The PDK used here is IHP SG13G2 with a modified .lib file: the timing, capacitance and power values were changed, while the .lef, .gds and wire RC files are unchanged. All results below are for the modified .lib, and differ from what the original PDK gives.

<file path="src/rtl/sprite_motion_ctrl_pkg.sv">
// Shared screen constants, bus widths and FSM encoding for the per-frame sprite motion scheduler.
package sprite_motion_ctrl_pkg;

  localparam int H_ACTIVE = 640;
  localparam int V_ACTIVE = 480;

  localparam int YY_W  = 10;
  localparam int BTN_W = 4;
  localparam int X_W   = 10;
  localparam int Y_W   = 9;

  typedef enum logic [1:0] {
    ST_IDLE   = 2'd0,
    ST_DIV    = 2'd1,
    ST_CALC   = 2'd2,
    ST_COMMIT = 2'd3
  } motion_state_t;

endpackage

</file>
<file path="src/rtl/sprite_motion_ctrl_if.sv">
// Bundle between the VGA timing/button side and the sprite motion scheduler.
interface sprite_motion_ctrl_if;
  import sprite_motion_ctrl_pkg::*;

  logic [YY_W-1:0]  i_yy;
  logic [BTN_W-1:0] i_btn;
  logic             i_freeze;
  logic             i_load;
  logic [X_W-1:0]   o_x;
  logic [Y_W-1:0]   o_y;
  logic             o_upd;

  modport master (
    output i_yy, i_btn, i_freeze, i_load,
    input  o_x, o_y, o_upd
  );

  modport slave (
    input  i_yy, i_btn, i_freeze, i_load,
    output o_x, o_y, o_upd
  );

endinterface

</file>
<file path="src/rtl/sprite_motion_ctrl.sv">
// Samples the direction buttons once per (divided) frame at the start of vblank and
// commits a clamped sprite origin, so the position only ever changes during blanking.
module sprite_motion_ctrl #(
  parameter int V_ACTIVE  = sprite_motion_ctrl_pkg::V_ACTIVE,
  parameter int SPRITE_W  = 26,
  parameter int SPRITE_H  = 37,
  parameter int X_INIT    = 300,
  parameter int Y_INIT    = 100,
  parameter int STEP      = 2,
  parameter int X_MIN     = 0,
  parameter int X_MAX     = sprite_motion_ctrl_pkg::H_ACTIVE,
  parameter int Y_MIN     = 0,
  parameter int Y_MAX     = sprite_motion_ctrl_pkg::V_ACTIVE,
  parameter int FRAME_DIV = 1
) (
  input  logic                 i_clk,
  input  logic                 i_rst_n,
  sprite_motion_ctrl_if.slave  sp_bus
);
  import sprite_motion_ctrl_pkg::*;

  localparam logic [YY_W-1:0] LP_VB       = YY_W'(V_ACTIVE);
  localparam logic [3:0]      LP_DIV_LAST = 4'(FRAME_DIV - 1);
  localparam logic [10:0]     LP_STEP11   = 11'(STEP);
  localparam logic [10:0]     LP_X_LO_TH  = 11'(X_MIN + STEP);
  localparam logic [10:0]     LP_X_HI_TH  = 11'(X_MAX - SPRITE_W);
  localparam logic [10:0]     LP_Y_LO_TH  = 11'(Y_MIN + STEP);
  localparam logic [10:0]     LP_Y_HI_TH  = 11'(Y_MAX - SPRITE_H);
  localparam logic [X_W-1:0]  LP_X_INIT   = X_W'(X_INIT);
  localparam logic [X_W-1:0]  LP_X_LO     = X_W'(X_MIN);
  localparam logic [X_W-1:0]  LP_X_HI     = X_W'(X_MAX - SPRITE_W);
  localparam logic [X_W-1:0]  LP_X_STEP   = X_W'(STEP);
  localparam logic [Y_W-1:0]  LP_Y_INIT   = Y_W'(Y_INIT);
  localparam logic [Y_W-1:0]  LP_Y_LO     = Y_W'(Y_MIN);
  localparam logic [Y_W-1:0]  LP_Y_HI     = Y_W'(Y_MAX - SPRITE_H);
  localparam logic [Y_W-1:0]  LP_Y_STEP   = Y_W'(STEP);

  motion_state_t   r_state;
  motion_state_t   w_nextState;
  logic [YY_W-1:0] r_yyQ;
  logic [3:0]      r_div;
  logic            r_loadPend;
  logic [X_W-1:0]  r_x;
  logic [Y_W-1:0]  r_y;
  logic [X_W-1:0]  r_nx;
  logic [Y_W-1:0]  r_ny;
  logic            r_upd;
  logic            w_vbStart;
  logic [X_W-1:0]  w_nx;
  logic [Y_W-1:0]  w_ny;

  assign w_vbStart = (sp_bus.i_yy == LP_VB) && (r_yyQ != LP_VB);

  always_ff @(posedge i_clk or negedge i_rst_n) begin
    if (!i_rst_n) begin
      r_state <= ST_IDLE;
    end else begin
      r_state <= w_nextState;
    end
  end

  always_comb begin
    w_nextState = r_state;
    case (r_state)
      ST_IDLE:   if (w_vbStart) w_nextState = ST_DIV;
      ST_DIV:    w_nextState = (r_div == LP_DIV_LAST) ? ST_CALC : ST_IDLE;
      ST_CALC:   w_nextState = ST_COMMIT;
      ST_COMMIT: w_nextState = ST_IDLE;
      default:   w_nextState = ST_IDLE;
    endcase
  end

  // Opposing buttons cancel per axis; compares run one bit wider so the clamp sees overflow.
  always_comb begin
    w_nx = r_x;
    w_ny = r_y;
    if (!sp_bus.i_freeze) begin
      if (sp_bus.i_btn[1] && !sp_bus.i_btn[0]) begin
        w_nx = ({1'b0, r_x} < LP_X_LO_TH) ? LP_X_LO : r_x - LP_X_STEP;
      end else if (sp_bus.i_btn[0] && !sp_bus.i_btn[1]) begin
        w_nx = (({1'b0, r_x} + LP_STEP11) > LP_X_HI_TH) ? LP_X_HI : r_x + LP_X_STEP;
      end
      if (sp_bus.i_btn[3] && !sp_bus.i_btn[2]) begin
        w_ny = ({2'b00, r_y} < LP_Y_LO_TH) ? LP_Y_LO : r_y - LP_Y_STEP;
      end else if (sp_bus.i_btn[2] && !sp_bus.i_btn[3]) begin
        w_ny = (({2'b00, r_y} + LP_STEP11) > LP_Y_HI_TH) ? LP_Y_HI : r_y + LP_Y_STEP;
      end
    end
  end

  // Recentre is resolved at COMMIT so a load arriving during CALC is still honoured.
  always_ff @(posedge i_clk or negedge i_rst_n) begin
    if (!i_rst_n) begin
      r_yyQ      <= '0;
      r_div      <= '0;
      r_loadPend <= 1'b0;
      r_x        <= LP_X_INIT;
      r_y        <= LP_Y_INIT;
      r_nx       <= LP_X_INIT;
      r_ny       <= LP_Y_INIT;
      r_upd      <= 1'b0;
    end else begin
      r_yyQ <= sp_bus.i_yy;
      r_upd <= 1'b0;
      if (r_state == ST_COMMIT) begin
        r_loadPend <= sp_bus.i_load;
      end else if (sp_bus.i_load) begin
        r_loadPend <= 1'b1;
      end
      if (r_state == ST_DIV) begin
        r_div <= (r_div == LP_DIV_LAST) ? 4'd0 : r_div + 4'd1;
      end
      if (r_state == ST_CALC) begin
        r_nx <= w_nx;
        r_ny <= w_ny;
      end
      if (r_state == ST_COMMIT) begin
        r_x   <= r_loadPend ? LP_X_INIT : r_nx;
        r_y   <= r_loadPend ? LP_Y_INIT : r_ny;
        r_upd <= 1'b1;
      end
    end
  end

  assign sp_bus.o_x   = r_x;
  assign sp_bus.o_y   = r_y;
  assign sp_bus.o_upd = r_upd;

endmodule

</file>
<file path="src/flat_wrapper.sv">
// flat-port wrapper written by rule: the top's interface ports become plain ports
module sprite_motion_ctrl_flat import sprite_motion_ctrl_pkg::*;
#(
  parameter int V_ACTIVE  = sprite_motion_ctrl_pkg::V_ACTIVE,
  parameter int SPRITE_W  = 26,
  parameter int SPRITE_H  = 37,
  parameter int X_INIT    = 300,
  parameter int Y_INIT    = 100,
  parameter int STEP      = 2,
  parameter int X_MIN     = 0,
  parameter int X_MAX     = sprite_motion_ctrl_pkg::H_ACTIVE,
  parameter int Y_MIN     = 0,
  parameter int Y_MAX     = sprite_motion_ctrl_pkg::V_ACTIVE,
  parameter int FRAME_DIV = 1
)
  (i_clk, i_rst_n, sp_bus_i_yy, sp_bus_i_btn, sp_bus_i_freeze, sp_bus_i_load, sp_bus_o_x, sp_bus_o_y, sp_bus_o_upd);
  sprite_motion_ctrl_if sp_bus_i ();
  input  logic i_clk;
  input  logic i_rst_n;
  input wire logic [$bits(sp_bus_i.i_yy)-1:0] sp_bus_i_yy;
  input wire logic [$bits(sp_bus_i.i_btn)-1:0] sp_bus_i_btn;
  input wire logic [$bits(sp_bus_i.i_freeze)-1:0] sp_bus_i_freeze;
  input wire logic [$bits(sp_bus_i.i_load)-1:0] sp_bus_i_load;
  output wire logic [$bits(sp_bus_i.o_x)-1:0] sp_bus_o_x;
  output wire logic [$bits(sp_bus_i.o_y)-1:0] sp_bus_o_y;
  output wire logic [$bits(sp_bus_i.o_upd)-1:0] sp_bus_o_upd;
  assign sp_bus_i.i_yy = sp_bus_i_yy;
  assign sp_bus_i.i_btn = sp_bus_i_btn;
  assign sp_bus_i.i_freeze = sp_bus_i_freeze;
  assign sp_bus_i.i_load = sp_bus_i_load;
  assign sp_bus_o_x = sp_bus_i.o_x;
  assign sp_bus_o_y = sp_bus_i.o_y;
  assign sp_bus_o_upd = sp_bus_i.o_upd;
  sprite_motion_ctrl #(.V_ACTIVE(V_ACTIVE), .SPRITE_W(SPRITE_W), .SPRITE_H(SPRITE_H), .X_INIT(X_INIT), .Y_INIT(Y_INIT), .STEP(STEP), .X_MIN(X_MIN), .X_MAX(X_MAX), .Y_MIN(Y_MIN), .Y_MAX(Y_MAX), .FRAME_DIV(FRAME_DIV)) u_core (.i_clk(i_clk), .i_rst_n(i_rst_n), .sp_bus(sp_bus_i));
endmodule
</file>
<file path="config.mk">
export PLATFORM = ihp-sg13g2
export DESIGN_NAME = sprite_motion_ctrl_flat
export DESIGN_NICKNAME = d
export VERILOG_FILES = /design/src/rtl/sprite_motion_ctrl_pkg.sv /design/src/rtl/sprite_motion_ctrl_if.sv /design/src/rtl/sprite_motion_ctrl.sv /design/src/flat_wrapper.sv
export SDC_FILE = /design/constraint.sdc
export NUM_CORES = 1
export LEC_CHECK = 0
export BUFFER_PORTS_ARGS = -buffer_cell sg13g2_buf_4
export CAP_MARGIN = 10
export CORE_UTILIZATION = 59
export CTS_BUF_LIST = sg13g2_buf_16
export DETAILED_ROUTE_END_ITERATION = 8
export LIB_FILES = /design/modified/sg13g2_stdcell_typ_1p20V_25C.lib
export PLACE_DENSITY_LB_ADDON = 0.15
export SLEW_MARGIN = 20
export SYNTH_ARGS = -nofsm -noshare
export SYNTH_HDL_FRONTEND = slang
export SYNTH_SLANG_ARGS = --single-unit
</file>
<file path="constraint.sdc">
create_clock -name i_clk -period 2 [get_ports i_clk]
set_input_delay 0.1 -clock i_clk [delete_from_list [all_inputs] [get_ports i_clk]]
set_output_delay 0.1 -clock i_clk [all_outputs]
set_load 0.01 [all_outputs]
</file>
<file path="ihp-sg13g2_excerpts/config.mk">
# From ihp-sg13g2/config.mk (excerpt)
# The design's config.mk overrides what is set with ?=.
export DONT_USE_CELLS += \
sg13g2_lgcp_1 \
sg13g2_sighold \
sg13g2_slgcp_1 \
sg13g2_dfrbp_2
export MIN_ROUTING_LAYER    ?= Metal2
export MAX_ROUTING_LAYER    ?= Metal5
</file>
<file path="ihp-sg13g2_excerpts/tech.lef">
# From ihp-sg13g2/lef/sg13g2_tech.lef (excerpt)
LAYER Metal2
  TYPE ROUTING ;
  DIRECTION VERTICAL ;
  PITCH 0.48 ;
  WIDTH 0.20 ;
END Metal2
LAYER Metal3
  TYPE ROUTING ;
  DIRECTION HORIZONTAL ;
  PITCH 0.42 ;
  WIDTH 0.20 ;
END Metal3
LAYER Metal4
  TYPE ROUTING ;
  DIRECTION VERTICAL ;
  PITCH 0.48 ;
  WIDTH 0.20 ;
END Metal4
LAYER Metal5
  TYPE ROUTING ;
  DIRECTION HORIZONTAL ;
  PITCH 0.42 ;
  WIDTH 0.20 ;
END Metal5
# From ihp-sg13g2/lef/sg13g2_stdcell.lef (excerpt)
SITE CoreSite
  CLASS CORE ;
  SIZE 0.48 BY 3.78 ;
END CoreSite
</file>
<file path="ihp-sg13g2_excerpts/setRC.tcl">
# From ihp-sg13g2/setRC.tcl (excerpt)
# kohm/um and pF/um, for estimates until the routed wires are extracted.
set_layer_rc -layer Metal2 -resistance 2.53519E-03 -capacitance 1.69121E-04
set_layer_rc -layer Metal3 -resistance 1.54329E-03 -capacitance 1.82832E-04
set_layer_rc -layer Metal4 -resistance 6.31424E-04 -capacitance 1.66454E-04
set_layer_rc -layer Metal5 -resistance 6.84051E-04 -capacitance 8.57431E-05
set_wire_rc -signal -resistance 2.07259E-03 -capacitance 1.73072E-04
set_wire_rc -clock -resistance 2.48603E-03 -capacitance 1.44812E-04
</file>
<file path="ihp-sg13g2_excerpts/modified/cells.lib">
/* modified .lib: these are not the original PDK's values */
/* Excerpt of the modified library that the flow read. It holds, for a selection of cell families,
   the type with the most instances after synthesis of the first run. Some cells of the worst setup
   path after synthesis of the first run are included. Some of that path's arcs have their delay
   table, with only the index points near the path's slews and loads. Where several tables fit an
   arc's edges, the slowest sets its delay; tables that set no delay on this path are left out. The
   other tables are samples, cut to their first index points. Other cells, attributes and tables are
   omitted. */
/* /design/modified/sg13g2_stdcell_typ_1p20V_25C.lib (modified) */
library (sg13g2_stdcell_typ_1p20V_25C) {
  delay_model : table_lookup;
  capacitive_load_unit (1,pf);
  leakage_power_unit : "1pW";
  time_unit : "1ns";
  voltage_unit : "1V";
  input_threshold_pct_fall : 50;
  input_threshold_pct_rise : 50;
  nom_voltage : 1.2;
  output_threshold_pct_fall : 50;
  output_threshold_pct_rise : 50;
  slew_lower_threshold_pct_fall : 20;
  slew_lower_threshold_pct_rise : 20;
  slew_upper_threshold_pct_fall : 80;
  slew_upper_threshold_pct_rise : 80;
  power_lut_template (POWER_7x7ds1) {
    variable_1 : input_transition_time;
    variable_2 : total_output_net_capacitance;
  }
  lu_table_template (TIMING_DELAY_7x7ds1) {
    variable_1 : input_net_transition;
    variable_2 : total_output_net_capacitance;
  }
  power_lut_template (passive_POWER_7x1ds1) {
    variable_1 : input_transition_time;
  }
  cell (sg13g2_a21o_1) {
    area : 12.7008;
    pin (X) {
      direction : "output";
      function : "((A1*A2)+B1)";
      max_capacitance : 0.3;
      timing () {
        related_pin : "A2";
        timing_sense : positive_unate;
        timing_type : combinational;
        when : "!B1";
        cell_fall (TIMING_DELAY_7x7ds1) {
          index_1 ("0.0186, 0.0966");
          index_2 ("0.001, 0.0234, 0.039");
          values ( \
            "0.105581, 0.173285, 0.211274", \
            "0.138394, 0.206789, 0.244713" \
          );
        }
      }
    }
    pin (A1) {
      direction : "input";
      capacitance : 0.00274476;
    }
    pin (A2) {
      direction : "input";
      capacitance : 0.00283541;
    }
    pin (B1) {
      direction : "input";
      capacitance : 0.00265795;
    }
  }
  cell (sg13g2_a21oi_1) {
    area : 9.072;
    cell_leakage_power : 169.426;
    pin (Y) {
      direction : "output";
      function : "!((A1*A2)+B1)";
      max_capacitance : 0.3;
      internal_power () {
        related_pin : "B1";
        rise_power (POWER_7x7ds1) {
          index_1 ("0.0186, 0.0966, 0.174");
          index_2 ("0.001, 0.0234, 0.039");
          values ( \
            "0.00196225, 0.00235377, 0.00231765", \
            "0.00191024, 0.00213601, 0.00217803", \
            "0.00204499, 0.00206903, 0.00212109" \
          );
        }
      }
    }
    pin (A1) {
      direction : "input";
      capacitance : 0.00304406;
    }
    pin (A2) {
      direction : "input";
      capacitance : 0.00307998;
    }
    pin (B1) {
      direction : "input";
      capacitance : 0.00290707;
    }
  }
  cell (sg13g2_and2_1) {
    area : 9.072;
    cell_leakage_power : 198.158;
    pin (X) {
      direction : "output";
      function : "(A*B)";
      max_capacitance : 0.3;
      timing () {
        related_pin : "A";
        timing_sense : positive_unate;
        timing_type : combinational;
        cell_rise (TIMING_DELAY_7x7ds1) {
          index_1 ("0.0186, 0.0966, 0.174");
          index_2 ("0.001, 0.0234");
          values ( \
            "0.0855238, 0.174256", \
            "0.127048, 0.217036", \
            "0.154298, 0.245352" \
          );
        }
      }
    }
    pin (A) {
      direction : "input";
      capacitance : 0.00266969;
    }
    pin (B) {
      direction : "input";
      capacitance : 0.00266293;
    }
  }
  cell (sg13g2_buf_1) {
    area : 7.2576;
    cell_leakage_power : 99.2853;
    pin (X) {
      direction : "output";
      function : "A";
      max_capacitance : 0.3;
    }
    pin (A) {
      direction : "input";
      capacitance : 0.00208232;
    }
  }
  cell (sg13g2_buf_16) {
    area : 45.36;
    pin (X) {
      direction : "output";
      function : "A";
      max_capacitance : 4.8;
      timing () {
        related_pin : "A";
        timing_sense : positive_unate;
        timing_type : combinational;
        cell_fall (TIMING_DELAY_7x7ds1) {
          index_1 ("0.0186, 0.0966, 0.174");
          index_2 ("0.001, 0.3744");
          values ( \
            "0.0789036, 0.16195", \
            "0.125196, 0.20986", \
            "0.155933, 0.243149" \
          );
        }
      }
    }
    pin (A) {
      direction : "input";
      capacitance : 0.0156859;
    }
  }
  cell (sg13g2_dfrbpq_1) {
    area : 48.9888;
    cell_leakage_power : 755.564;
    pin (Q) {
      direction : "output";
      function : "IQ";
      max_capacitance : 0.3;
      timing () {
        related_pin : "CLK";
        timing_sense : non_unate;
        timing_type : rising_edge;
        cell_fall (TIMING_DELAY_7x7ds1) {
          index_1 ("0.0186, 0.0966");
          index_2 ("0.001, 0.0234, 0.039, 0.0648");
          values ( \
            "0.148114, 0.200753, 0.233982, 0.288825", \
            "0.184218, 0.236979, 0.270339, 0.325153" \
          );
        }
      }
    }
    pin (CLK) {
      direction : "input";
      capacitance : 0.00279738;
      internal_power () {
        rise_power (passive_POWER_7x1ds1) {
          index_1 ("0.0186, 0.0966, 0.174");
          values ( \
            "0.00938978, 0.00906142, 0.00908386" \
          );
        }
      }
    }
    pin (D) {
      direction : "input";
      capacitance : 0.00143382;
    }
    pin (RESET_B) {
      direction : "input";
      capacitance : 0.00513753;
    }
    ff (IQ,IQN) {
      clear : "RESET_B'";
      clocked_on : "CLK";
      next_state : "D";
    }
  }
  cell (sg13g2_inv_1) {
    area : 5.4432;
    cell_leakage_power : 83.1642;
    pin (Y) {
      direction : "output";
      function : "!(A)";
      max_capacitance : 0.3;
      timing () {
        related_pin : "A";
        timing_sense : negative_unate;
        timing_type : combinational;
        cell_rise (TIMING_DELAY_7x7ds1) {
          index_1 ("0.0186, 0.0966");
          index_2 ("0.001, 0.0234, 0.039");
          values ( \
            "0.0283793, 0.117158, 0.176829", \
            "0.0549701, 0.175783, 0.237832" \
          );
        }
      }
    }
    pin (A) {
      direction : "input";
      capacitance : 0.00283878;
    }
  }
  cell (sg13g2_mux2_1) {
    area : 18.144;
    cell_leakage_power : 298.07;
    pin (X) {
      direction : "output";
      function : "(!S*A0)+(S*A1)";
      max_capacitance : 0.3;
      timing () {
        related_pin : "A0";
        timing_sense : positive_unate;
        timing_type : combinational;
        cell_rise (TIMING_DELAY_7x7ds1) {
          index_1 ("0.0186, 0.0966, 0.174");
          index_2 ("0.001, 0.0234");
          values ( \
            "0.0762072, 0.144328", \
            "0.110464, 0.178905", \
            "0.133775, 0.203078" \
          );
        }
      }
    }
    pin (A0) {
      direction : "input";
      capacitance : 0.0025303;
    }
    pin (A1) {
      direction : "input";
      capacitance : 0.002625;
    }
    pin (S) {
      direction : "input";
      capacitance : 0.00459578;
    }
  }
  cell (sg13g2_nand2_1) {
    area : 7.2576;
    cell_leakage_power : 71.4961;
    pin (Y) {
      direction : "output";
      function : "!(A*B)";
      max_capacitance : 0.3;
    }
    pin (A) {
      direction : "input";
      capacitance : 0.0023376;
    }
    pin (B) {
      direction : "input";
      capacitance : 0.00241228;
    }
  }
  cell (sg13g2_nand3b_1) {
    area : 12.7008;
    pin (Y) {
      direction : "output";
      function : "!(!A_N*B*C)";
      max_capacitance : 0.3;
      timing () {
        related_pin : "A_N";
        timing_sense : positive_unate;
        timing_type : combinational;
        cell_fall (TIMING_DELAY_7x7ds1) {
          index_1 ("0.0186, 0.0966");
          index_2 ("0.001, 0.0234, 0.039");
          values ( \
            "0.109653, 0.308242, 0.442624", \
            "0.155101, 0.353717, 0.488484" \
          );
        }
      }
    }
    pin (A_N) {
      direction : "input";
      capacitance : 0.00180027;
    }
    pin (B) {
      direction : "input";
      capacitance : 0.0024082;
    }
    pin (C) {
      direction : "input";
      capacitance : 0.00242177;
    }
  }
  cell (sg13g2_nor2_1) {
    area : 7.2576;
    cell_leakage_power : 126.044;
    pin (Y) {
      direction : "output";
      function : "!(A+B)";
      max_capacitance : 0.3;
      timing () {
        related_pin : "A";
        timing_sense : negative_unate;
        timing_type : combinational;
        cell_rise (TIMING_DELAY_7x7ds1) {
          index_1 ("0.0186, 0.0966, 0.174");
          index_2 ("0.001, 0.0234");
          values ( \
            "0.050757, 0.20923", \
            "0.0793888, 0.246888", \
            "0.0949463, 0.279747" \
          );
        }
      }
    }
    pin (A) {
      direction : "input";
      capacitance : 0.00234132;
    }
    pin (B) {
      direction : "input";
      capacitance : 0.00224768;
    }
  }
  cell (sg13g2_o21ai_1) {
    area : 9.072;
    cell_leakage_power : 176.03;
    pin (Y) {
      direction : "output";
      function : "!((A1+A2)*B1)";
      max_capacitance : 0.3;
      timing () {
        related_pin : "A2";
        timing_sense : negative_unate;
        timing_type : combinational;
        cell_rise (TIMING_DELAY_7x7ds1) {
          index_1 ("0.0186, 0.0966, 0.174");
          index_2 ("0.001, 0.0234");
          values ( \
            "0.0924044, 0.341855", \
            "0.138878, 0.398147", \
            "0.171496, 0.453136" \
          );
        }
      }
      internal_power () {
        related_pin : "B1";
        rise_power (POWER_7x7ds1) {
          index_1 ("0.0186, 0.0966");
          index_2 ("0.001, 0.0234, 0.039");
          values ( \
            "0.00195054, 0.00254204, 0.00253326", \
            "0.0017739, 0.00227019, 0.00231508" \
          );
        }
      }
    }
    pin (A1) {
      direction : "input";
      capacitance : 0.00242752;
    }
    pin (A2) {
      direction : "input";
      capacitance : 0.00240523;
    }
    pin (B1) {
      direction : "input";
      capacitance : 0.00231093;
    }
  }
  cell (sg13g2_or4_1) {
    area : 14.5152;
    cell_leakage_power : 151.413;
    pin (X) {
      direction : "output";
      function : "(A+B+C+D)";
      max_capacitance : 0.3;
      timing () {
        related_pin : "B";
        timing_sense : positive_unate;
        timing_type : combinational;
        cell_fall (TIMING_DELAY_7x7ds1) {
          index_1 ("0.0966, 0.174, 0.3294");
          index_2 ("0.001, 0.0234, 0.039");
          values ( \
            "0.249421, 0.353929, 0.403631", \
            "0.273188, 0.378428, 0.428412", \
            "0.310064, 0.418838, 0.4696" \
          );
        }
      }
    }
    pin (A) {
      direction : "input";
      capacitance : 0.00194089;
    }
    pin (B) {
      direction : "input";
      capacitance : 0.00187286;
    }
    pin (C) {
      direction : "input";
      capacitance : 0.00184829;
    }
    pin (D) {
      direction : "input";
      capacitance : 0.00178672;
    }
  }
  cell (sg13g2_xnor2_1) {
    area : 14.5152;
    cell_leakage_power : 196.715;
    pin (Y) {
      direction : "output";
      function : "!(A^B)";
      max_capacitance : 0.3;
      timing () {
        related_pin : "A";
        timing_sense : non_unate;
        timing_type : combinational;
        cell_rise (TIMING_DELAY_7x7ds1) {
          index_1 ("0.0186, 0.0966");
          index_2 ("0.001, 0.0234");
          values ( \
            "0.084314, 0.288943", \
            "0.127004, 0.338804" \
          );
        }
      }
    }
    pin (A) {
      direction : "input";
      capacitance : 0.00432878;
    }
    pin (B) {
      direction : "input";
      capacitance : 0.003918;
    }
  }
}
</file>
(results with the modified .lib)
* The excerpt's cells in the synthesized netlist of the first run *
instances and area
  library cell      number  area (sq um)
  o21ai_1           64      580.6
  dfrbpq_1          56      2743.4
  a21oi_1           34      308.4
  nor2_1            26      188.7
  nand2_1           23      166.9
  inv_1             22      119.8
  nand3b_1          19      241.3
  buf_1             13      94.3
  a21o_1            8       101.6
  and2_1            6       54.4
  xnor2_1           5       72.6
  or4_1             4       58.1
  mux2_1            3       54.4
  buf_16            1       45.4
  other types (16)  109     1160.9
  all cells         393     5990.8

* Cell delays on the worst setup path before layout of the first run *
No wires, ideal clock.

start of the path
  path kind = reg2reg
  clock arrival at the launching flip-flop = 0.0000 ns

arcs
  library cell  arc     edges       input slew (ns)  load (pF)  arc delay (ns)
  dfrbpq_1      CLK->Q  rise->fall  0.0000           0.0254     0.1964
  buf_16        A->X    fall->fall  0.0813           0.0250     0.1216
  nand3b_1      A_N->Y  fall->fall  0.0285           0.0162     0.2505
  or4_1         B->X    fall->fall  0.2295           0.0039     0.3004
  o21ai_1       A2->Y   fall->rise  0.0564           0.0026     0.1325
  nand2b_1      B->Y    rise->fall  0.1072           0.0028     0.1034
  a21o_1        A2->X   fall->fall  0.0584           0.0023     0.1262
  o21ai_1       A2->Y   fall->rise  0.0274           0.0014     0.1024

at the end point
  arrival = 1.3333 ns
  data required time = 1.8689 ns
  path slack = 0.5356 ns

(results with the modified .lib)
==> out/metrics.cfg, run 1 <==
[outcome]
status=finished, final reports clean

[timing]
fin_tns_setup_ns=0
period_minus_slack_ns=1.60
worst_pin_slew_ns=0.400
finalSetupViolCount=0
whs_ns=0.0689
max_slew_margin_pct=84.0
slew_viol_final=0
grt_setup_unrepaired=no
min_period_over_period_pct=80.0
fin_skew_ns=0.00274
fanout_violations=0
max_freq_ghz=0.625
hold_viol_final=0

[flow_run]
cap_violations=0

[routing]
drc=0
drt-vias-per-instance=6.88
num_vias=3201
drt_iter0_drc=285
wl_per_cell_um=26.7
dr.pass1.iters=5
finalWirelength_um=12400
ant_nets=0

[logic_synthesis]
syn_avg_cell_area_um2=15.2
syn_nets=411
synth_simple_gate_area_share_pct=25.9
synth-xor-area-share_pct=1.21
synth-compound-area-share_pct=19.7
netlist_area_um2=5990
yosysWarnings=1
synth_seq_cells=56
synthCells=393
dominantRegCellSynth=dfrbpq_1
muxShareOfSynthArea_pct=0.909
synth_cell_types=30
synth_comb_area_leader=simple AND/OR/NAND/NOR gates
synth_seq_area_share_pct=45.8

[cts]
clk_path_buf_depth=2
path_clk_slew_ns=0.03
clock_sinks=56
root_buffer=buf_16
insertion_delay_ns=0.21
cts_tree=done
numCtsBuffers=9
ctsHtreeMaxLevel=3
cts-resized-gates=0

[critical_path]
cp_common_cell=o21ai_1
crit_required_ns=2.08
worst_ep_arrival_time_ns=1.68
critical_path.max_stage_delay_ns=0.34
setup.worst_path.end_class=register
critPathMaxFanout=6
critPathSlowestCell=o21ai_1
crit_type=reg2reg
cp_cell_sequence=nand2b_1 -> o21ai_1 -> inv_1 -> and2_1 -> o21ai_1 -> nor2b_1
start_kind=register

[global_route]
grt.busiest_layer=Metal2
metal2_usage_pct=25.9
grt_util_metal3_pct=13.5
metal4_usage_pct=0.358
grt_max_degree=9
grt_use_total_pct=9.54
grt_pass1_vias=3034
antenna_found_initial=0
grt_pass1_wl_um=19700
grt_remaining_overflow=0

[layout]
mostFrequentLayoutCell=o21ai_1
final_cell_mix=o21ai_1, dfrbpq_1, buf_4, buf_1, a21oi_1
syn_to_final_growth_pct=18.4
post_route_cells_drive_above_1_share_pct=10.3
fillers=459
n_antenna_cell=0
nets=485

[floorplan]
start_util_pct=60.8
rows=26
core_um2=9860
die_w_um=136
io-pin-count=38
dieArea_um2=18400
tap_cells=0
die_y_um=136

[power_and_ir_drop]
power_switching_share_pct=25.8
switchingPower_uw=851
leakagePower_nw=222
clock_power_share_pct=25.4
ir_drop_uv=3750
power_frac_seq_pct=49.8
power_frac_comb_pct=24.8
internal_power_mw=2.44
power.density_nw_per_um2=464

[place]
numPortBuffers=37
hpwl_um=9010
place.gp.congestion=0.487

[worst_hold_path]
min_path_type=in2reg

-- timing repair --
| action | CTS | global route |
|---|---|---|
| endpoints found under the hold margin | 10 | 0 |
| setup buffers | 0 | 0 |
| hold buffers | 10 | 0 |
-- metrics by stage --
stage,cells,area (um2),util [%],worst slack [ns],total power [mW]
after global placement,446,6520,66.2,0.475,2.43
after CTS,465,7100,72.0,0.438,3.29
after floorplan,393,5990,-,0.536,2.17
final,465,7100,72.0,0.399,3.29
after detailed placement,446,6520,66.2,0.465,2.44
after global routing,465,7100,72.0,0.229,3.46
-- synth_stat cells (all sizes together) (10+ instances only) --
master	number	area [um2]
nand2b	22	200
nand2	23	167
buf	21	272
inv	22	120
dfrbpq	56	2740
nor2	26	189
nor2b	11	99.8
a21oi	34	308
nor4	10	109
nand3b	19	241
o21ai	64	581
nor3	23	216
-- metal layers --
metal	routed length, um	up-vias
Metal5	0	-
Metal4	849	0
Metal3	5150	141
Metal2	6400	1469
Metal1	-	1591
-- critical path: cells and delay by family, from the launching register on --
family	cells	cell delay, ns
AOI/OAI and AO/OA	2	0.57
buffers and inverters	1	0.13
DFF	1	0.21
and+or+nand+nor	3	0.57
-- cell type report --
| type | count | area [um2] | area share (%) |
|---|---|---|---|
| multi-input combinational | 294 | 2860 | 40.2 |
| timing repair buffer | 84 | 969 | 13.7 |
| inverter | 22 | 120 | 1.69 |
| sequential | 56 | 2740 | 38.7 |
| clock buffer | 9 | 408 | 5.75 |
-- power groups by stage --
| stage | clock network (mW) | logic, mW | registers (mW) |
|---|---|---|---|
| after global routing | 0.889 | 0.916 | 1.66 |
| after CTS | 0.839 | 0.815 | 1.64 |
| after detailed placement | 0 | 0.798 | 1.65 |
| after global placement | 0 | 0.784 | 1.64 |
| after floorplan | 0 | 0.544 | 1.63 |
| final | 0.838 | 0.816 | 1.64 |
-- state kept, by name (all words and copies together) (netlist names) --
signal               flops
u_core.r_loadPend        1
u_core.r_div             4
u_core.sp_bus.o_y        9
u_core.r_state           2
u_core.sp_bus.o_upd      1
u_core.sp_bus.o_x       10
u_core.r_nx             10
u_core.r_ny              9
u_core.r_yyQ            10
-- final timing paths --
check                                     startpoint                 to  slack (ns)  cells after the start
min in group asynchronous                    i_rst_n     u_core.r_ny[4]        0.12                      1
worst max-delay path            u_core.sp_bus.o_x[8]     u_core.r_nx[7]        0.40                      6
worst max register to register  u_core.sp_bus.o_x[8]     u_core.r_nx[7]        0.40                      6
max in group asynchronous                    i_rst_n    u_core.r_yyQ[0]        1.18                      3
worst min register to register        u_core.r_ny[3]     u_core.r_ny[3]        0.30                      2
worst min-delay path                   sp_bus_i_load  u_core.r_loadPend        0.07                      2
-- kinds of logic after synthesis --
| kind of cell | count (synthesis) |
|---|---|
| simple gates | 165 |
| compound gates | 121 |
| flops | 56 |
| buf+inv | 43 |
| xor+xnor | 5 |
| mux | 3 |
(Power assumes the default switching activity.)
==> inputs of run 2 (changes only) <==
--- a/config.mk
+++ b/config.mk
@@ -7,7 +7,7 @@
 export LEC_CHECK = 0
 export BUFFER_PORTS_ARGS = -buffer_cell sg13g2_buf_4
 export CAP_MARGIN = 10
-export CORE_UTILIZATION = 59
+export CORE_UTILIZATION = 53
 export CTS_BUF_LIST = sg13g2_buf_16
 export DETAILED_ROUTE_END_ITERATION = 8
 export LIB_FILES = /design/modified/sg13g2_stdcell_typ_1p20V_25C.lib
==> constraint.sdc (replaced) <==
create_clock -name i_clk -period 1.3 [get_ports i_clk]
set_input_delay 0.065 -clock i_clk [delete_from_list [all_inputs] [get_ports i_clk]]
set_output_delay 0.065 -clock i_clk [all_outputs]
set_load 0.01 [all_outputs]
(results with the modified .lib)
==> run 2 against run 1 <==
Compared with the run above: hold slack got worse by 0.025 ns; highest routed layer unchanged; the flow now finishes with violations (setup timing); count of clock-buffer cells in the layout unchanged; global-route usage grew 0.27 points; combinational power grew 84%; maximum frequency is 13% higher.
==> out/metrics.cfg, run 2 (synthesis results as in run 1) <==
[outcome]
status=complete, but fails checks
violations=setup timing

[global_route]
antenna_found_initial=0  ; unchanged
grt_max_degree=9  ; unchanged
grt_pass1_wl_um=22400  ; +14%
grt_util_metal3_pct=14.1  ; +0.63 points
metal2_usage_pct=26.6  ; +0.69 points
grt_use_total_pct=9.80  ; +0.27 points
grt.busiest_layer=Metal2
grt_pass1_vias=3502  ; +15%
grt_remaining_overflow=0  ; unchanged
metal4_usage_pct=0.0700  ; -0.29 points

[critical_path]
critPathMaxFanout=3  ; -3
start_kind=register
r2r_slack_ns=-0.12  ; -0.52 ns
r2r-start=u_core.sp_bus.o_x[1]
crit_required_ns=1.35  ; -0.73 ns
crit_type=reg2reg
reg2regPathDepth=6  ; unchanged
setup.worst_path.end_class=register
worst_ep_arrival_time_ns=1.47  ; -0.21 ns
worstReg2RegEnd=u_core.r_nx[6]

[cts]
insertion_delay_ns=0.20  ; about the same
root_buffer=buf_16
clock_sinks=56  ; unchanged
numCtsBuffers=9  ; unchanged
path_clk_slew_ns=0.03  ; about the same
ctsHtreeMaxLevel=3  ; unchanged
clk_path_buf_depth=2  ; unchanged
cts_tree=done

[power_and_ir_drop]
internal_power_mw=3.92  ; +60%
p_total_mw=5.37  ; +63%
power_switching_share_pct=27.1  ; +1.3 points
switchingPower_mw=1.46  ; +71%
clock_power_share_pct=25.2  ; -0.2 points
leakagePower_nw=228  ; +2.4%
power_frac_seq_pct=46.9  ; -2.9 points
ir_drop_uv=6930  ; +85%
power_frac_comb_pct=27.9  ; +3.1 points
power.density_nw_per_um2=667  ; +44%

[timing]
hold_viol_final=0  ; unchanged
max_slew_margin_pct=87.0  ; +3.0 points
slew_viol_final=0  ; unchanged
min_period_over_period_pct=109  ; +29 points
max_freq_ghz=0.706  ; +13%
finalSetupViolCount=9  ; +9
setup_ws_ns=-0.116  ; -0.516 ns
fin_tns_setup_ns=-0.606  ; -0.606 ns
period_minus_slack_ns=1.42  ; -0.184 ns
grt_setup_unrepaired=yes
fin_skew_ns=0.00348  ; +0.000741 ns
worst_pin_slew_ns=0.325  ; -0.0750 ns
fanout_violations=0  ; unchanged

[worst_hold_path]
min_from=sp_bus_i_load
hold_path_depth=2  ; unchanged
min_path_type=in2reg
hold_end=u_core.r_loadPend

[place]
place.gp.congestion=0.521  ; +7.1%
place_area_um2=7150  ; +9.6%
numPortBuffers=37  ; unchanged
hpwl_um=10300  ; +14%

[layout]
n_antenna_cell=0  ; unchanged
fillers=509  ; +11%
post_route_cells_drive_above_1_share_pct=19.7  ; +9.4 points
final_cell_mix=buf_1, o21ai_1, dfrbpq_1
multi_input_area_um2=3060  ; +7.2%
mostFrequentLayoutCell=buf_1
design_area_um2=8060  ; +14%
nets=571  ; +18%
register_area_um2=2760  ; +0.53%
syn_to_final_growth_pct=34.5
final_core_util_pct=74.8  ; +2.8 points

[floorplan]
rows=27  ; +3.8%
tap_cells=0  ; unchanged
die_y_um=141  ; +4.1%
start_util_pct=55.6  ; -5.2 points
io-pin-count=38  ; unchanged
core_um2=10800  ; +9.3%
die_w_um=141  ; +4.1%
dieArea_um2=20000  ; +8.3%

[routing]
drt-vias-per-instance=6.36  ; -7.6%
num_vias=3551  ; +11%
drc=0  ; unchanged
dr.pass1.iters=6  ; +1
ant_nets=0  ; unchanged
wl_per_cell_um=25.3  ; -5.1%
drt_iter0_drc=313  ; +9.8%
finalWirelength_um=14100  ; +14%

[flow_run]
cap_violations=0  ; unchanged

[run 2: changes by cell type in the layout (fill, tap and decap cells not counted), moves of 6 or more]
| cell | before | now |
|---|---|---|
| buf_1 | 37 | 104 |
| buf_2 | 0 | 16 |
| dfrbpq_1 | 56 | 48 |
| dfrbpq_2 | 0 | 8 |
| inv_1 | 22 | 28 |
| nor2_1 | 26 | 19 |
| nor2_2 | 0 | 7 |
| nor3_1 | 22 | 11 |
| nor3_2 | 1 | 12 |
[run 2: through the flow]
stage	instances	hold slack [ns]	worst slack [ns]
global route	558	0.0331	-0.245
detailed placement	522	0.174	-0.112
floorplan	393	0.0959	-0.0863
global placement	522	0.173	-0.0531
CTS	551	0.0252	-0.0898
finish	558	0.0434	-0.116
[run 2: worst max-delay path by stage]
stage | to | cells past startpoint | start
after floorplan | u_core.r_nx[8] | 7 | u_core.sp_bus.o_x[1]
after global placement | u_core.r_nx[3] | 8 | u_core.sp_bus.o_x[1]
after detailed placement | u_core.r_nx[4] | 7 | u_core.sp_bus.o_x[2]
after CTS | u_core.r_nx[4] | 7 | u_core.sp_bus.o_x[7]
after global routing | u_core.r_nx[6] | 6 | u_core.sp_bus.o_x[1]
final | u_core.r_nx[6] | 6 | u_core.sp_bus.o_x[1]
[run 2: power by group through the flow]
stage | registers (mW) | logic [mW] | clock network (mW)
after floorplan | 2.51 | 0.837 | 0
after global placement | 2.52 | 1.35 | 0
after detailed placement | 2.52 | 1.39 | 0
after CTS | 2.51 | 1.42 | 1.37
after global routing | 2.55 | 1.66 | 1.43
final | 2.52 | 1.50 | 1.35
[run 2: repair_timing]
action / CTS / global route
hold buffers: 10 / 0
setup endpoints to repair: 17 / 20
hold endpoints to repair: 10 / 0
pin swaps: 22 / 42
resized for setup: 14 / 37
setup buffers: 7 / 11
[run 2: per-layer routing]
metal	up-vias	routed length, um
Metal4	0	776
Metal2	1611	7540
Metal3	169	5810
Metal1	1771	-
Metal5	-	0
[run 2: layout make-up]
cell class,instances,share of cell area (%)
clock inverter,7,0.473
sequential,56,34.2
clock buffer,9,5.07
timing repair buffer,170,20.7
multi-input combinational,294,38.0
inverter,22,1.51
[run 2: critical path, stage by stage (launching register included)]
cell,delay [ns]
dfrbpq_2,0.19
nand3b_1,0.25
nor3_2,0.17
nand3_1,0.19
o21ai_1,0.12
o21ai_1,0.12
o21ai_1,0.21
==> inputs of run 3 (changes only) <==
--- a/config.mk
+++ b/config.mk
@@ -7,7 +7,7 @@
 export LEC_CHECK = 0
 export BUFFER_PORTS_ARGS = -buffer_cell sg13g2_buf_4
 export CAP_MARGIN = 10
-export CORE_UTILIZATION = 53
+export CORE_UTILIZATION = 59
 export CTS_BUF_LIST = sg13g2_buf_16
 export DETAILED_ROUTE_END_ITERATION = 8
 export LIB_FILES = /design/modified/sg13g2_stdcell_typ_1p20V_25C.lib
==> constraint.sdc (replaced) <==
create_clock -name i_clk -period 1.4 [get_ports i_clk]
set_input_delay 0.07 -clock i_clk [delete_from_list [all_inputs] [get_ports i_clk]]
set_output_delay 0.07 -clock i_clk [all_outputs]
set_load 0.01 [all_outputs]
(results with the modified .lib)
==> run 3 against run 2 <==
Compared with the run above: the run still ends with setup timing unresolved; non-clock buffer count fell by 34; clock skew rose by 0.0030 ns; utilization rose by 4.4 points; setup slack improved by 0.071 ns; design area fell by 3.1%; first-iteration DRC count rose by 32%; hold slack barely moved; register-to-register slack improved by 0.07 ns; wire length rose by 0.56%; largest cell class unchanged; largest power group unchanged; highest routed layer unchanged.
==> out/metrics.cfg, run 3 (synthesis results as in run 1) <==
[outcome]
status=complete, but fails checks
violations=setup timing

[timing]
slew_viol_final=0  ; unchanged
whs_ns=0.0433  ; -0.000126 ns
finalSetupViolCount=6  ; -3
setup_ws_ns=-0.0455  ; +0.0706 ns
grt_setup_unrepaired=yes
fanout_violations=0  ; unchanged
fin_skew_ns=0.00652  ; +0.00304 ns
worst_pin_slew_ns=0.399  ; +0.0731 ns
hold_viol_final=0  ; unchanged
max_slew_margin_pct=84.1  ; -2.9 points
period_minus_slack_ns=1.45  ; +0.0294 ns
min_period_over_period_pct=103  ; -5.7 points
max_freq_ghz=0.692  ; -2.0%

[floorplan]
rows=26  ; -3.7%
start_util_pct=60.8  ; +5.2 points
dieArea_um2=18400  ; -7.7%
io-pin-count=38  ; unchanged
die_w_um=136  ; -3.9%
core_um2=9860  ; -8.5%
tap_cells=0  ; unchanged
die_y_um=136  ; -3.9%

[global_route]
grt_use_total_pct=10.5  ; +0.71 points
grt_max_degree=9  ; unchanged
antenna_found_initial=0  ; unchanged
grt_remaining_overflow=0  ; unchanged
grt_pass1_wl_um=21800  ; -2.8%
grt_pass1_vias=3349  ; -4.4%

[critical_path]
r2r-start=u_core.sp_bus.o_x[1]
r2r_slack_ns=-0.05  ; +0.07 ns
startpoint=u_core.sp_bus.o_x[1]
start_kind=register
worstReg2RegEnd=u_core.r_nx[8]
reg2regPathDepth=6  ; unchanged
critPathMaxFanout=4  ; +1
setup.worst_path.end_class=register
crit_end=u_core.r_nx[8]
worst_ep_arrival_time_ns=1.51  ; +0.04 ns
crit_required_ns=1.46  ; +0.11 ns
crit_type=reg2reg

[place]
place.gp.congestion=0.483  ; -7.3%
hpwl_um=9870  ; -4.0%
place_area_um2=6850  ; -4.2%
numPortBuffers=37  ; unchanged

[power_and_ir_drop]
p_total_mw=4.99  ; -7.2%
leakagePower_nw=198  ; -13%
ir_drop_uv=6360  ; -8.3%
power.density_nw_per_um2=639  ; -4.2%

[cts]
cts_tree=done
path_clk_slew_ns=0.03  ; about the same
numCtsBuffers=9  ; unchanged
clk_path_buf_depth=2  ; unchanged
root_buffer=buf_16
insertion_delay_ns=0.21  ; about the same
clock_sinks=56  ; unchanged
ctsHtreeMaxLevel=3  ; unchanged

[layout]
design_area_um2=7810  ; -3.1%
mostFrequentLayoutCell=buf_1
final_cell_mix=buf_1, o21ai_1, dfrbpq_1
n_antenna_cell=0  ; unchanged
final_core_util_pct=79.2  ; +4.4 points
nets=537  ; -6.0%
syn_to_final_growth_pct=30.3
post_route_cells_drive_above_1_share_pct=19.3  ; -0.44 points

[routing]
finalWirelength_um=14200  ; +0.56%
num_vias=3520  ; -0.87%
wl_per_cell_um=27.1  ; +7.1%
drt-vias-per-instance=6.72  ; +5.6%
ant_nets=0  ; unchanged
drt_iter0_drc=412  ; +32%
drc=0  ; unchanged
dr.pass1.iters=5  ; -1

[worst_hold_path]
min_path_type=in2reg

[flow_run]
cap_violations=0  ; unchanged

## run 3: changes by cell type in the layout (fill, tap and decap cells not counted), sizes merged
cell | previous run | this run
buf | 169 | 135
dlygate4sd2 | 0 | 2
dlygate4sd3 | 10 | 8
## run 3: per-layer routing
| layer | wire length (um) | GRT usage (%) |
|---|---|---|
| Metal2 | 7210 | 27.7 |
| Metal3 | 5870 | 15.8 |
| Metal4 | 1130 | 0 |
| Metal5 | 0 | 0 |
## run 3: where the power goes
part	total (mW)	internal, mW	switching [mW]
Sequential	2.36	2.21	0.147
Combinational	1.37	0.631	0.739
Clock	1.26	0.787	0.470
## run 3: final cells by class
cell class              count  area (um2)
multi-input cells         294        3050
inverters                  22         129
clock buffers               9         408
fillers                   396        2050
clock inverters             7        38.1
flip-flops and latches     56        2760
repair buffers            136        1420
## run 3: worst min-delay path by stage
stage / start / to / slack, ns / cells after the start
detailed placement: sp_bus_i_yy[2] / u_core.r_yyQ[2] / 0.18 / 1
CTS: sp_bus_i_load / u_core.r_loadPend / 0.03 / 2
global placement: sp_bus_i_yy[4] / u_core.r_yyQ[4] / 0.18 / 1
floorplan: sp_bus_i_yy[0] / u_core.r_yyQ[0] / 0.10 / 0
global route: sp_bus_i_load / u_core.r_loadPend / 0.02 / 2
finish: sp_bus_i_load / u_core.r_loadPend / 0.04 / 2
## run 3: stage by stage
step                instances  setup slack [ns]  TNS [ns]
floorplan                 393            0.0103         0
global placement          483           -0.0530   -0.0530
detailed placement        483           -0.0565   -0.0940
CTS                       510           -0.0286   -0.0569
global route              524            -0.153     -1.16
finish                    524           -0.0455    -0.109
## run 3: repair_timing
item | 4_1_cts | 5_1_grt
pin swaps | 4 | 36
hold endpoints to repair | 10 | 0
hold buffers | 10 | 0
setup buffers | 1 | 17
resized for setup | 5 | 50
endpoints found under the setup margin | 6 | 19
## run 3: worst max-delay path: stages (launching register included)
cell	delay (ns)
dfrbpq_2	0.19
nand3b_1	0.23
or4_1	0.32
o21ai_1	0.15
nand2b_1	0.14
a21o_1	0.14
o21ai_1	0.13
